## config.mk

```make
export PLATFORM = asap7
export DESIGN_NAME = npc_unit
export DESIGN_NICKNAME = d
export VERILOG_FILES = /design/src/rtl/mips_pkg.sv /design/src/rtl/npc_target.sv /design/src/rtl/npc_unit.sv
export SDC_FILE = /design/constraint.sdc
export NUM_CORES = 1
export LEC_CHECK = 0
export ABC_AREA = 1
export ABC_CLOCK_PERIOD_IN_PS = 405
export BUFFER_PORTS_ARGS = -buffer_cell BUFx2_ASAP7_75t_R
export CAP_MARGIN = 20
export CELL_PAD_IN_SITES_DETAIL_PLACEMENT = 0
export CELL_PAD_IN_SITES_GLOBAL_PLACEMENT = 2
export CORE_ASPECT_RATIO = 0.6
export CORE_MARGIN = 1
export CORE_UTILIZATION = 36
export CORNER = TC
export CTS_CLUSTER_SIZE = 12
export DETAILED_ROUTE_END_ITERATION = 8
export PLACE_DENSITY_LB_ADDON = 0.08
export SYNTH_ARGS = -nofsm -noshare
export SYNTH_HDL_FRONTEND = slang
export SYNTH_SLANG_ARGS = --single-unit
```

## constraint.sdc

```tcl
# times in ps, capacitances in fF
create_clock -name clk -period 405 [get_ports clk]
set_clock_uncertainty 15 [all_clocks]
set_input_delay 81 -clock clk [delete_from_list [all_inputs] [get_ports clk]]
set_output_delay 81 -clock clk [all_outputs]
set_load 0.5 [all_outputs]
```

## src/rtl/mips_pkg.sv

```systemverilog
// Shared fetch-side constants and the npc_unit stall-tracking state encoding.
package mips_pkg;

  localparam int unsigned XLEN = 32;

  localparam logic [XLEN-1:0] DEF_RESET_PC   = 32'h0000_3000;
  localparam logic [XLEN-1:0] DEF_EXC_VECTOR = 32'h0000_4180;
  localparam logic [XLEN-1:0] DEF_IM_LO      = 32'h0000_3000;
  localparam logic [XLEN-1:0] DEF_IM_HI      = 32'h0000_6ffc;

  typedef enum logic {
    RUN  = 1'b0,
    HOLD = 1'b1
  } npc_state_e;

endpackage

```

## src/rtl/npc_target.sv

```systemverilog
// Candidate next-PC addresses: taken branch, j/jal target and sequential fetch.
module npc_target
  import mips_pkg::*;
(
  input  logic [XLEN-1:0] pc_f_i,
  input  logic [XLEN-1:0] pc_d_i,
  input  logic [15:0]     imm16_i,
  input  logic [25:0]     imm26_i,
  output logic [XLEN-1:0] br_tgt_o,
  output logic [XLEN-1:0] j_tgt_o,
  output logic [XLEN-1:0] seq_pc_o
);

  logic [XLEN-1:0] br_off;

  // Word offset, sign-extended, relative to the delay-slot address.
  assign br_off   = {{14{imm16_i[15]}}, imm16_i, 2'b00};
  assign br_tgt_o = pc_d_i + XLEN'(4) + br_off;
  assign j_tgt_o  = {pc_d_i[31:28], imm26_i, 2'b00};
  assign seq_pc_o = pc_f_i + XLEN'(4);

endmodule

```

## src/rtl/npc_unit.sv

```systemverilog
// Fetch PC / ID-stage PC owner with delayed-branch redirect handling.
// Optional redirect/stall counters are built when NPC_REDIRECT_CNT_EN is defined.
module npc_unit
  import mips_pkg::*;
#(
  parameter logic [31:0] RESET_PC   = DEF_RESET_PC,
  parameter logic [31:0] EXC_VECTOR = DEF_EXC_VECTOR,
  parameter logic [31:0] IM_LO      = DEF_IM_LO,
  parameter logic [31:0] IM_HI      = DEF_IM_HI
) (
  input  logic        clk,
  input  logic        rst_n,
  input  logic        stall,
  input  logic        br_req,
  input  logic        cmp_result,
  input  logic [15:0] imm16,
  input  logic        j_req,
  input  logic [25:0] imm26,
  input  logic        jr_req,
  input  logic [31:0] jr_addr,
  input  logic        exc_req,
  input  logic        eret_req,
  input  logic [31:0] epc,
  output logic [31:0] pc_f,
  output logic [31:0] pc_d,
  output logic        bd_d,
  output logic        flush_fd,
  output logic        adel_f
`ifdef NPC_REDIRECT_CNT_EN
  ,
  output logic [31:0] taken_cnt,
  output logic [31:0] stall_cyc
`endif
);

  npc_state_e      state_q;
  logic [XLEN-1:0] pc_f_q, pc_f_d;
  logic [XLEN-1:0] pc_d_q, pc_d_d;
  logic            bd_d_q, bd_d_d;
  logic [XLEN-1:0] br_tgt, j_tgt, seq_pc;
  logic            is_ctrl;

  npc_target u_target (
    .pc_f_i   (pc_f_q),
    .pc_d_i   (pc_d_q),
    .imm16_i  (imm16),
    .imm26_i  (imm26),
    .br_tgt_o (br_tgt),
    .j_tgt_o  (j_tgt),
    .seq_pc_o (seq_pc)
  );

  assign is_ctrl = br_req | j_req | jr_req;

  // Next-PC priority: exception, eret, stall, then D-stage control transfers.
  always_comb begin
    pc_f_d = seq_pc;
    pc_d_d = pc_d_q;
    bd_d_d = bd_d_q;
    if (exc_req) begin
      pc_f_d = EXC_VECTOR;
      pc_d_d = EXC_VECTOR;
      bd_d_d = 1'b0;
    end else begin
      if (eret_req)                 pc_f_d = epc;
      else if (stall)               pc_f_d = pc_f_q;
      else if (br_req & cmp_result) pc_f_d = br_tgt;
      else if (j_req)               pc_f_d = j_tgt;
      else if (jr_req)              pc_f_d = jr_addr;
      if (!stall) begin
        pc_d_d = pc_f_q;
        bd_d_d = is_ctrl;
      end
    end
  end

  always_ff @(posedge clk or negedge rst_n) begin
    if (!rst_n) begin
      state_q <= RUN;
      pc_f_q  <= RESET_PC;
      pc_d_q  <= RESET_PC;
      bd_d_q  <= 1'b0;
    end else begin
      case (state_q)
        RUN:     if (stall && !exc_req) state_q <= HOLD;
        HOLD:    if (!stall || exc_req) state_q <= RUN;
        default: state_q <= RUN;
      endcase
      pc_f_q <= pc_f_d;
      pc_d_q <= pc_d_d;
      bd_d_q <= bd_d_d;
    end
  end

  assign pc_f     = pc_f_q;
  assign pc_d     = pc_d_q;
  assign bd_d     = bd_d_q;
  assign flush_fd = eret_req & ~exc_req;
  assign adel_f   = (pc_f_q[1:0] != 2'b00) | (pc_f_q < IM_LO) | (pc_f_q > IM_HI);

`ifdef NPC_REDIRECT_CNT_EN
  logic [31:0] taken_cnt_q, stall_cyc_q;
  logic        redirect_applied;

  assign redirect_applied = ~exc_req & ~eret_req & ~stall &
                            ((br_req & cmp_result) | j_req | jr_req);

  always_ff @(posedge clk or negedge rst_n) begin
    if (!rst_n) begin
      taken_cnt_q <= '0;
      stall_cyc_q <= '0;
    end else begin
      if (redirect_applied) taken_cnt_q <= taken_cnt_q + 32'd1;
      if (state_q == HOLD)  stall_cyc_q <= stall_cyc_q + 32'd1;
    end
  end

  assign taken_cnt = taken_cnt_q;
  assign stall_cyc = stall_cyc_q;
`endif

  // HOLD is only reachable through a stalled cycle.
  a_hold_after_stall: assert property (@(posedge clk) disable iff (!rst_n)
    (state_q == HOLD) |-> $past(stall));

  a_ctrl_onehot: assert property (@(posedge clk) disable iff (!rst_n)
    $onehot0({br_req, j_req, jr_req, eret_req}));

endmodule

```

# Word level (Yosys, flattened, before mapping)

Cells that the tools add are included.
W data, S select, Z words.

Register bits after elaboration: 65
Logic and storage cells: 28
Output and inout bits: 67

Reduce and logical (&&, ||, !) cells: 1
$lt $le $gt $ge: 2
Equal/unequal tests: 2
Add/sub/neg operators: 3
Bitwise operators: 7
Mux-type cells: 10

Operators by type and width:

| cell                    | number |
|---|---|
| $mux W32                | 8 |
| $add A32 B3 Y32 const B | 2 |
| $add A32 B32 Y32        | 1 |
| $gt A32 B15 Y1 const B  | 1 |
| $lt A32 B14 Y1 const B  | 1 |
| $or A1 B1 Y1            | 4 |
| $ne A3 B1 Y1 const B    | 1 |
| $and A1 B1 Y1           | 2 |
| $mux W1                 | 2 |
| $ne A2 B1 Y1 const B    | 1 |
| $reduce_bool A2 Y1      | 1 |
| $not A1 Y1              | 1 |

# Logic depth before layout (Yosys ltp)

Gate-level depths: netlist of the first run.

Depth in word-level cells: 7
Mapped depth: 16
Gate-level depth less buffers: 16

# By module

From an unflattened synthesis of the first run, not the netlist that was laid out.

Cell total of the unflattened synthesis: 1159
Area, all modules: 133.451 um^2

Modules (own cells, without submodules):

| module     | times used | cells each | area each (um^2) |
|---|---|---|---|
| npc_unit   | 1          | 595        | 75.160 |
| npc_target | 1          | 564        | 58.291 |

# Worst setup path before layout of the first run

Ideal clock, no wire load.

Path type: input to register
Start point: input imm16[2]
End point: register pc_f_q[15], in the netlist pc_f[15]
Setup time: 28.5 ps
Required time: 361.5 ps
Cell stages on the path: 12
Slack: 21.5 ps
Buffers on the path: 0
Arrival: 340.0 ps
Cell sequence: NAND2x1 INVx1 NOR2x1 FAx1 INVx1 NAND2x1 OAI21x1 AND3x1 NOR2x1 XOR2x2 AO21x1 AOI22x1

Longest elaborated chain between the ends: 5

Ends and longest elaborated chain:

| what                 | RTL line         | RTL |
|---|---|---|
| start, declared      | npc_unit.sv:16   | `input logic [15:0] imm16,` |
| $add A32 B32 Y32     | npc_target.sv:18 | `assign br_tgt_o = pc_d_i + XLEN'(4) + br_off;` |
| $mux W32             | npc_unit.sv:67   | `else if (br_req & cmp_result) pc_f_d = br_tgt;` |
| $mux W32             | npc_unit.sv:66   | `else if (stall) pc_f_d = pc_f_q;` |
| $mux W32             | npc_unit.sv:65   | `if (eret_req) pc_f_d = epc;` |
| $mux W32             | npc_unit.sv:60   | `if (exc_req) begin` |
| end signal, assigned | npc_unit.sv:89   | `pc_f_q <= pc_f_d;` |
| end, declared        | npc_unit.sv:37   | `logic [XLEN-1:0] pc_f_q, pc_f_d;` |

No other way between the ends. The select of a mux whose other input is x is not followed.
A chain may end at the register's enable or synchronous reset.

# Worst setup path in the final report of the first run

Start point: register pc_f_q[1], in the netlist pc_f[1]
End point: output adel_f

Longest elaborated chain between the ends: 3
Elaborated cells between the ends (all ways): 5
Classes of those cells: 2 x order compare; 2 x bitwise; 1 x reduce/logical

Ends and longest elaborated chain:

| what                                                 | RTL line       | RTL |
|---|---|---|
| $lt A32 B14 Y1 or $reduce_bool A2 Y1 (tied branches) | npc_unit.sv:99 | `assign adel_f = (pc_f_q[1:0] != 2'b00) \| (pc_f_q < IM_LO) \| (pc_f_q > IM_HI);` |
| $or A1 B1 Y1                                         | npc_unit.sv:99 |  |
| $or A1 B1 Y1 *                                       | npc_unit.sv:99 |  |
| end, declared                                        | npc_unit.sv:28 | `output logic adel_f` |

Every way passes the cells marked *; elsewhere a longest branch is shown, timed or not.

==> out/metrics.csv, run 1 <==
metric,value,unit
ir_drop,1.785,mV
run_status,completed,
cp-end-kind,output port,
p_leak,115.2,nW
cts_root_buf,BUFx8,
grtUsageTotal,11.58,%
dp.final_hpwl,3232,um
place_congestion,0.6037,
post-place-ws,-18.27,ps
yosys.area_share.adder,0.1731,%
synthFlopType,DFFASRHQNx1,
clock_latency,58,ps
place_area,143.1,um2
drc,0,
synth_comb_area_leader,compound AO/OA/AOI/OAI gates,
diodes,0,
synthTopCellsByArea,"DFFASRHQNx1 21%, AOI21x1 9.7%, OAI21x1 8.4%",
yosys.area.top_type,DFFASRHQNx1,
fin_ws,14.04,ps
numCtsBuffers,9,
max_cap_viol_count,0,
setup-tns-final,0,ps
clock_tree.buffer_depth,2,
yosysSeqAreaShare,20.90,%
clock-sinks,65,
max_slew_margin,54.64,%
viasPerCell,7.422,
die_width,25.36,um
yosysMostFrequentCell,INVx1,
syn_inst,1011,
period_needed,391.0,ps
drtAntennaViolNets,0,
drive_gt1_share,36.27,%
cts_tree,done,
grt_overflow,0,
rsz0062_at_grt,false,
port_buffers,181,
ys.warnings.count,1,
yosysTopAreaCellShare,20.90,%
ioPinCount,182,
grt_pass1_wl,5727,um
ys_ff_latch,65,
core,321.2,um2
worst_ep_required_time,309,ps
holdCritPathClass,in2async,
synth-simple-area-share,26.86,%
clkSlewWorstSetupHoldPaths,19,ps
dr.pass1.iters,4,
hold_viol,0,
tightest_slew,145.2,ps
syn_area,117.9,um2
yosys.area_share.xor_xnor,6.677,%
synth_compound_area_share,35.70,%
ctsHoldBuffers,0,
worstPathArrival,295,ps
via_count,10703,
slew_violations,0,
fin_crit_sh,96.53,%
startpoint_type,register,
die_h,16.02,um
max_freq,2558,MHz
fp-row-count,51,
drt_wl_total,3881,um
ys_async_sr_fraction,100.0,%
syn2layout_area_growth,24.04,%
powerDensity,5087,nW/um2
fin_hold_ws,19.12,ps
start_util,36.71,%
grt_pass1_vias,9646,
nNetsFinal,1451,
drt_iter0_drc,168,
htree_levels,3,
die-area,406.3,um2
worstSetupPathType,reg2out,
grt_max_degree,44,
synth_cell_types,39,
path_max_fanout,3,
wl_per_cell,2.691,um
design_area,146.3,um2
final_core_util,45.53,%
finalSetupViolCount,0,
synth_common_cells,"136 x INVx1, 100 x NAND2x1, 98 x AOI21x1, 85 x NOR2x1, 85 x OAI21x1",
avgSynthCellArea,0.1166,um2
-- critical path, stage by stage, from the launching register on --
cell and delay, ps:
DFFASRHQNx1 62, INVx1 19, OR4x1 44, OR5x1 44
OR5x1 46, BUFx2 22
-- worst paths after layout --
kind	start	to	slack, ps	cells after the start
setup / recovery	pc_f[1]	adel_f	14	5
hold / removal	rst_n	pc_d[19]	19	1
setup reg to reg	pc_d[11]	pc_f[18]	19	12
hold reg to reg	pc_f[1]	pc_f[1]	43	1
max in group asynchronous	rst_n	pc_d[2]	261	2
min in group clk	epc[0]	pc_f[0]	30	3
-- state kept, by name, indices dropped and copies added (netlist names) --
| register | cells |
|---|---|
| pc_f | 32 |
| bd_d | 1 |
| pc_d | 32 |
-- power breakdown --
| part | internal, mW | switching, mW |
|---|---|---|
| Clock | 0.104 | 0.0901 |
| Sequential | 0.152 | 0.0170 |
| Combinational | 0.162 | 0.218 |
| Total | 0.419 | 0.325 |
-- repair_timing --
item                                    in CTS  in global routing
resized for setup                            0                  4
endpoints found under the setup margin       1                  2
setup buffers                                3                  1
pin swaps                                    1                  0
-- layer usage --
| metal | up-vias | wire length, um | GRT usage (%) |
|---|---|---|---|
| M5 | 2 | 128 | 2.821 |
| M2 | 5926 | 1758 | 31.13 |
| M1 | 3949 | - | - |
| M3 | 690 | 1549 | 18.74 |
| M4 | 136 | 444 | 4.404 |
| M6 | 0 | 0 | 0 |
| M7 | - | 0 | 0 |
-- stage by stage --
step	power, mW	std cells
global placement	0.5507	1422
finish	0.7441	1442
floorplan	0.4298	1075
detailed placement	0.5508	1422
global route	0.7739	1442
CTS	0.7469	1441
-- area by class of cell --
class                   count  area, um2
flip-flops and latches     65      24.64
well taps                 102      2.974
multi-input cells         734      81.90
fillers                  1881      175.0
clock buffers              12      2.056
repair buffers            288      23.08
clock inverters             4     0.5978
inverters                 172      8.165
tie cells                  65      2.843
-- cell families (layout without fill, tap and decap cells) --
logic type	Yosys count	in the layout
AND/OR/NAND/NOR	320	320
XOR/XNOR	49	49
flip-flops	65	65
other	1	65
adder cells (fa/ha/maj)	1	1
buffers and inverters	211	476
AO/OA/AOI/OAI	364	364
-- cell usage in the layout (no fill, tap or decap), drive strengths merged, types with 2 or more instances in the layout --
cell type,count
OAI21,85
AO21,78
AO32,2
AO22,34
XOR2,43
AND2,26
DFFASRHQN,65
OAI22,3
AOI221,8
OR5,4
AND4,5
TIEHI,65
OR4,4
XNOR2,6
OA211,2
AOI21,98
NAND3,14
INV,175
AND3,27
OR3,15
OA22,2
AO221,5
BUF,300
NAND2,123
OA21,22
AOI22,25
NOR2,101
Power figures use the tool's default switching activity.
==> inputs of run 2 (changes only) <==
--- a/config.mk
+++ b/config.mk
@@ -11,7 +11,7 @@
 export CAP_MARGIN = 20
 export CELL_PAD_IN_SITES_DETAIL_PLACEMENT = 0
 export CELL_PAD_IN_SITES_GLOBAL_PLACEMENT = 2
-export CORE_ASPECT_RATIO = 0.6
+export CORE_ASPECT_RATIO = 1.25
 export CORE_MARGIN = 1
 export CORE_UTILIZATION = 36
 export CORNER = TC
==> run 2 against run 1 <==
  * Sequential cell count unchanged
  * Wire length down 0.36%
  * Largest cell class unchanged
  * Clock-buffer cell count unchanged
  * Worst setup slack worse by 5.5 ps
  * Fmax down 1.4%
  * Register-to-register slack worse by 3 ps
  * Combinational power up 1%
  * Largest power group unchanged
  * Critical endpoint unchanged
==> out/metrics.csv, run 2 (synthesis results as in run 1) <==
metric,value,unit
run_status,completed,
layout_common_cells,"181 x BUFx2, 132 x INVx1, 120 x BUFx3",
die-area,404.3,um2
grt_pass1_vias,10021,
final_common_cell,BUFx2,
rsz0062_at_grt,true,
numCtsBuffers,9,
dr.pass1.iters,4,
reg2reg_depth,15,
start_util,36.55,%
grt_overflow,0,
m4_usage,3.209,%
worstSetupPathType,reg2out,
max_slew_margin,55.22,%
clock_latency,70,ps
port_buffers,181,
drc,0,
max_cap_viol_count,0,
wl_per_cell,2.569,um
fill_cells,1930,
tightest_slew,143.3,ps
grt_pass1_wl,5793,um
worst_ep_required_time,309,ps
via_count,10451,
ir_drop,1.695,mV
cts_root_buf,BUFx4,
period_needed,396.5,ps
worstPathArrival,300,ps
ioPinCount,182,
diodes,0,
powerDensity,4759,nW/um2
drtAntennaViolNets,0,
fin_ws,8.536,ps
viasPerCell,6.944,
r2r_setup_slack,16,ps
dp.final_hpwl,3224,um
fp-row-count,74,
die_width,18.19,um
hold_viol,0,
htree_levels,3,
holdCritPathClass,in2reg,
cts_tree,done,
min_from,epc[2],
fin_crit_sh,97.89,%
nNetsFinal,1469,
r2r_start,pc_d[4],
min_path_cells,3,
post-place-ws,-14.26,ps
cp-end-kind,output port,
drt_iter0_drc,143,
path_max_fanout,5,
grt_max_degree,40,
clock_tree.buffer_depth,2,
drt_wl_total,3867,um
core,322.6,um2
clock-sinks,65,
grt_busiest_layer,M2,
whs_endpoint,pc_f[2],
slew_violations,0,
grtUsageTotal,11.74,%
finalSetupViolCount,0,
setup-tns-final,0,ps
clkSlewWorstSetupHoldPaths,27,ps
use_m2,25.70,%
startpoint_type,register,
max_freq,2522,MHz
die_h,22.23,um
drive_gt1_share,37.07,%
syn2layout_area_growth,25.50,%
p_total,0.7042,mW
grt_util_m3,25.31,%
r2r-end,pc_f[23],
ctsHoldBuffers,0,
p_leak,115.7,nW
place_congestion,0.5947,
run 2: report_power, final:
group / internal, mW / switching (mW) / leakage [nW]
registers: 0.151 / 0.0156 / 10.4
clock network: 0.0652 / 0.0869 / 2.05
logic: 0.167 / 0.218 / 103
total: 0.383 / 0.321 / 116
run 2: per-layer routing:
layer  routed length (um)  share of wire, %  vias up
M7                      0                 0        -
M3                   2036                53      469
M4                    262               6.8       96
M6                      0                 0        0
M5                    106               2.7        0
M2                   1462                38     5902
M1                      -                 -     3984
run 2: timing repair:
| item | CTS | global route |
|---|---|---|
| pin swaps | 1 | 5 |
| setup endpoints to repair | 1 | 2 |
| setup buffers | 7 | 5 |
| resized for setup | 4 | 1 |
| cloned | 0 | 0 |
run 2: cell type report:
class,instances,area (um2),share of cell area [%]
tie,65,2.843,1.921
clock buffer,12,1.371,0.9262
tap,148,4.316,2.917
timing repair buffer,306,24.49,16.55
multi-input combinational,734,81.84,55.31
sequential,65,24.64,16.65
inverter,172,8.179,5.528
clock inverter,3,0.2916,0.1971
run 2: worst max path at each step:
stage	from	endpoint	slack, ps	cells past startpoint
after floorplan	imm16[2]	pc_f[15]	22	12
after global placement	imm16[15]	pc_f[25]	-15	16
after detailed placement	imm16[15]	pc_f[24]	-14	14
after CTS	pc_f[1]	adel_f	0.6	5
after global routing	pc_f[1]	adel_f	-2	5
final	pc_f[19]	adel_f	9	4
run 2: worst max-delay path, stage by stage (launching register included):
cell and delay [ps]:
DFFASRHQNx1 76, INVx1 38, OR5x1 53, OR5x1 43
BUFx3 21
run 2: stage by stage:
step                instances  area (um2)  util (%)  hold slack (ps)
floorplan                1075       120.7         -            39.33
global placement         1479       145.3     45.03            42.92
detailed placement       1479       145.3     45.03            43.55
CTS                      1500       147.5     45.73            13.16
global route             1505       148.0     45.87            9.429
finish                   1505       148.0     45.87            15.29
==> inputs of run 3 (changes only) <==
--- a/config.mk
+++ b/config.mk
@@ -6,17 +6,18 @@
 export NUM_CORES = 1
 export LEC_CHECK = 0
 export ABC_AREA = 1
-export ABC_CLOCK_PERIOD_IN_PS = 405
+export ABC_CLOCK_PERIOD_IN_PS = 360
 export BUFFER_PORTS_ARGS = -buffer_cell BUFx2_ASAP7_75t_R
 export CAP_MARGIN = 20
 export CELL_PAD_IN_SITES_DETAIL_PLACEMENT = 0
 export CELL_PAD_IN_SITES_GLOBAL_PLACEMENT = 2
 export CORE_ASPECT_RATIO = 1.25
 export CORE_MARGIN = 1
-export CORE_UTILIZATION = 36
+export CORE_UTILIZATION = 32
 export CORNER = TC
 export CTS_CLUSTER_SIZE = 12
 export DETAILED_ROUTE_END_ITERATION = 8
+export GPL_TIMING_DRIVEN = 0
 export PLACE_DENSITY_LB_ADDON = 0.08
 export SYNTH_ARGS = -nofsm -noshare
 export SYNTH_HDL_FRONTEND = slang
==> constraint.sdc (replaced) <==
# times in ps, capacitances in fF
create_clock -name clk -period 360 [get_ports clk]
set_clock_uncertainty 15 [all_clocks]
set_input_delay 72 -clock clk [delete_from_list [all_inputs] [get_ports clk]]
set_output_delay 72 -clock clk [all_outputs]
set_load 0.5 [all_outputs]
==> run 3 against run 2 <==
  * Worst setup slack got worse by 29 ps
  * Critical path depth is 2 higher
  * Combinational power increased by 15%
  * The flow now finishes with violations (setup timing)
  * Critical path type unchanged
  * Non-clock buffer count fell by 5
  * Final cell count is 0.40% higher
  * First-iteration DRC count increased by 38%
  * Via count shrank 0.49%
  * Utilization shrank 4.5 points
  * Largest cell class unchanged
  * Sequential share of layout area shrank 0.34 points
==> out/metrics.csv, run 3 (synthesis results as in run 1) <==
metric,value,unit
clock_tree.buffer_depth,2,
fp-row-count,79,
diodes,0,
cts_tree,done,
die_h,23.46,um
htree_levels,3,
run_status,"finished, violations left",
critPathBufInv,3,
max_slew_margin,63.97,%
period_needed,380.6,ps
p_leak,119.2,nW
ioPinCount,182,
worstPathArrival,294,ps
hold_viol,0,
drt_wl_total,4157,um
tightest_slew,115.3,ps
grtUsageTotal,11.25,%
rsz0062_at_grt,true,
nNetsFinal,1464,
port_buffers,178,
syn2layout_area_growth,28.09,%
r2r_setup_slack,-17,ps
fin_ws,-20.60,ps
die-area,449.7,um2
grt_max_degree,28,
max_freq,2627,MHz
holdCritPathClass,in2async,
grt_overflow,0,
startpoint_type,register,
drtAntennaViolNets,0,
wl_per_cell,2.751,um
grt_pass1_wl,6011,um
cp-startpoint,pc_f[23],
numCtsBuffers,9,
finalSetupViolCount,21,
clock-sinks,65,
clkSlewWorstSetupHoldPaths,18,ps
ir_drop,2.010,mV
cts_root_buf,BUFx8,
violations,setup timing,
viasPerCell,6.883,
fill_cells,2183,
drt_iter0_drc,198,
die_width,19.17,um
slew_violations,0,
cpMostUsedCell,OR5x1,
worst_ep_required_time,273,ps
final_common_cell,BUFx2,
drive_gt1_share,39.32,%
setup-tns-final,-193.4,ps
r2r_start,pc_d[3],
path_max_fanout,5,
p_total,0.8529,mW
cpPeakStageDelay,60,ps
worstSetupPathType,reg2out,
grt_pass1_vias,9936,
cp-end-kind,output port,
r2r-end,pc_f[15],
max_cap_viol_count,0,
worstSetupPathDepth,6,
fin_crit_sh,105.7,%
layout_common_cells,"213 x BUFx2, 123 x INVx1, 98 x AOI21x1",
dr.pass1.iters,4,
dp.final_hpwl,3429,um
clock_latency,58,ps
reg2reg_depth,11,
powerDensity,5647,nW/um2
start_util,32.29,%
cp_slowest_cell,DFFASRHQNx1,
crit_chain,BUFx6f > INVx4 > OR4x1 > OR5x1 > OR5x1 > BUFx3,
worstSetupEndpoint,adel_f,
drc,0,
place_congestion,0.5980,
cp_top_family,simple AND/OR/NAND/NOR gates,
core,365.1,um2
via_count,10400,
[run 3: changes by cell type in the layout (fill, tap and decap cells not counted), sizes merged]
cell,delta
CKINVDC,+1
BUF,-5
[run 3: final cells by class]
type                            count  area (um2)  area share (%)
Multi-Input combinational cell    734       83.46           55.26
Tap cell                          158       4.607           3.050
Sequential cell                    65       24.64           16.31
Clock buffer                       12       2.129           1.409
Inverter                          172       8.340           5.522
Buffer                             39       3.266           2.162
Tie cell                           65       2.843           1.882
Timing Repair Buffer              262       21.16           14.01
Clock inverter                      4      0.5978          0.3958
[run 3: metrics by stage]
step	std cells	instance area (um2)	hold slack [ps]	util, %	setup WS, ps
5_1_grt	1511	151.0	12.50	41.36	-33.30
4_1_cts	1496	149.4	13.20	40.92	-26.45
3_5_place_dp	1413	139.3	42.84	38.15	-65.88
2_1_floorplan	1075	121.1	30.33	-	-5.407
3_3_place_gp	1411	138.6	42.61	37.97	-65.26
6_report	1511	151.0	11.96	41.36	-20.60
[run 3: worst reg2reg max path: stages (launching register included)]
cell and delay (ps):
DFFASRHQNx1 68, XOR2x2 44, NOR2x2 17, FAx1 35, INVx1 21, NAND2x1 21, OAI21x1 21, AND3x4 34
NOR2x1 12, XOR2x2 29, AO21x1 24, AOI22x1 15
[run 3: what timing repair did]
action                     4_1_cts  5_1_grt
setup endpoints to repair       22       24
resized for setup               33        4
hold buffers                     0        0
setup buffers                   67       15
pin swaps                       71       58
[run 3: layer usage]
layer / routed length (um) / vias up / track usage [%]
M7: 0 / - / 0
M6: 0 / 0 / 0
M5: 104 / 0 / 2.447
M4: 256 / 92 / 2.775
M3: 2179 / 426 / 24.68
M2: 1615 / 5909 / 24.45
M1: - / 3973 / -
[run 3: worst min-delay path by stage]
| stage | startpoint | endpoint | slack, ps |
|---|---|---|---|
| floorplan | rst_n | pc_d[12] | 30 |
| global placement | pc_f[1] | pc_f[1] | 43 |
| detailed placement | pc_f[14] | pc_f[14] | 43 |
| CTS | rst_n | pc_d[17] | 13 |
| global route | rst_n | pc_d[17] | 13 |
| finish | rst_n | pc_d[17] | 12 |
[run 3: report_power, final]
part           total (mW)  switching (mW)  internal, mW
clock network       0.223           0.102         0.121
registers           0.189          0.0181         0.171
logic               0.441           0.254         0.186
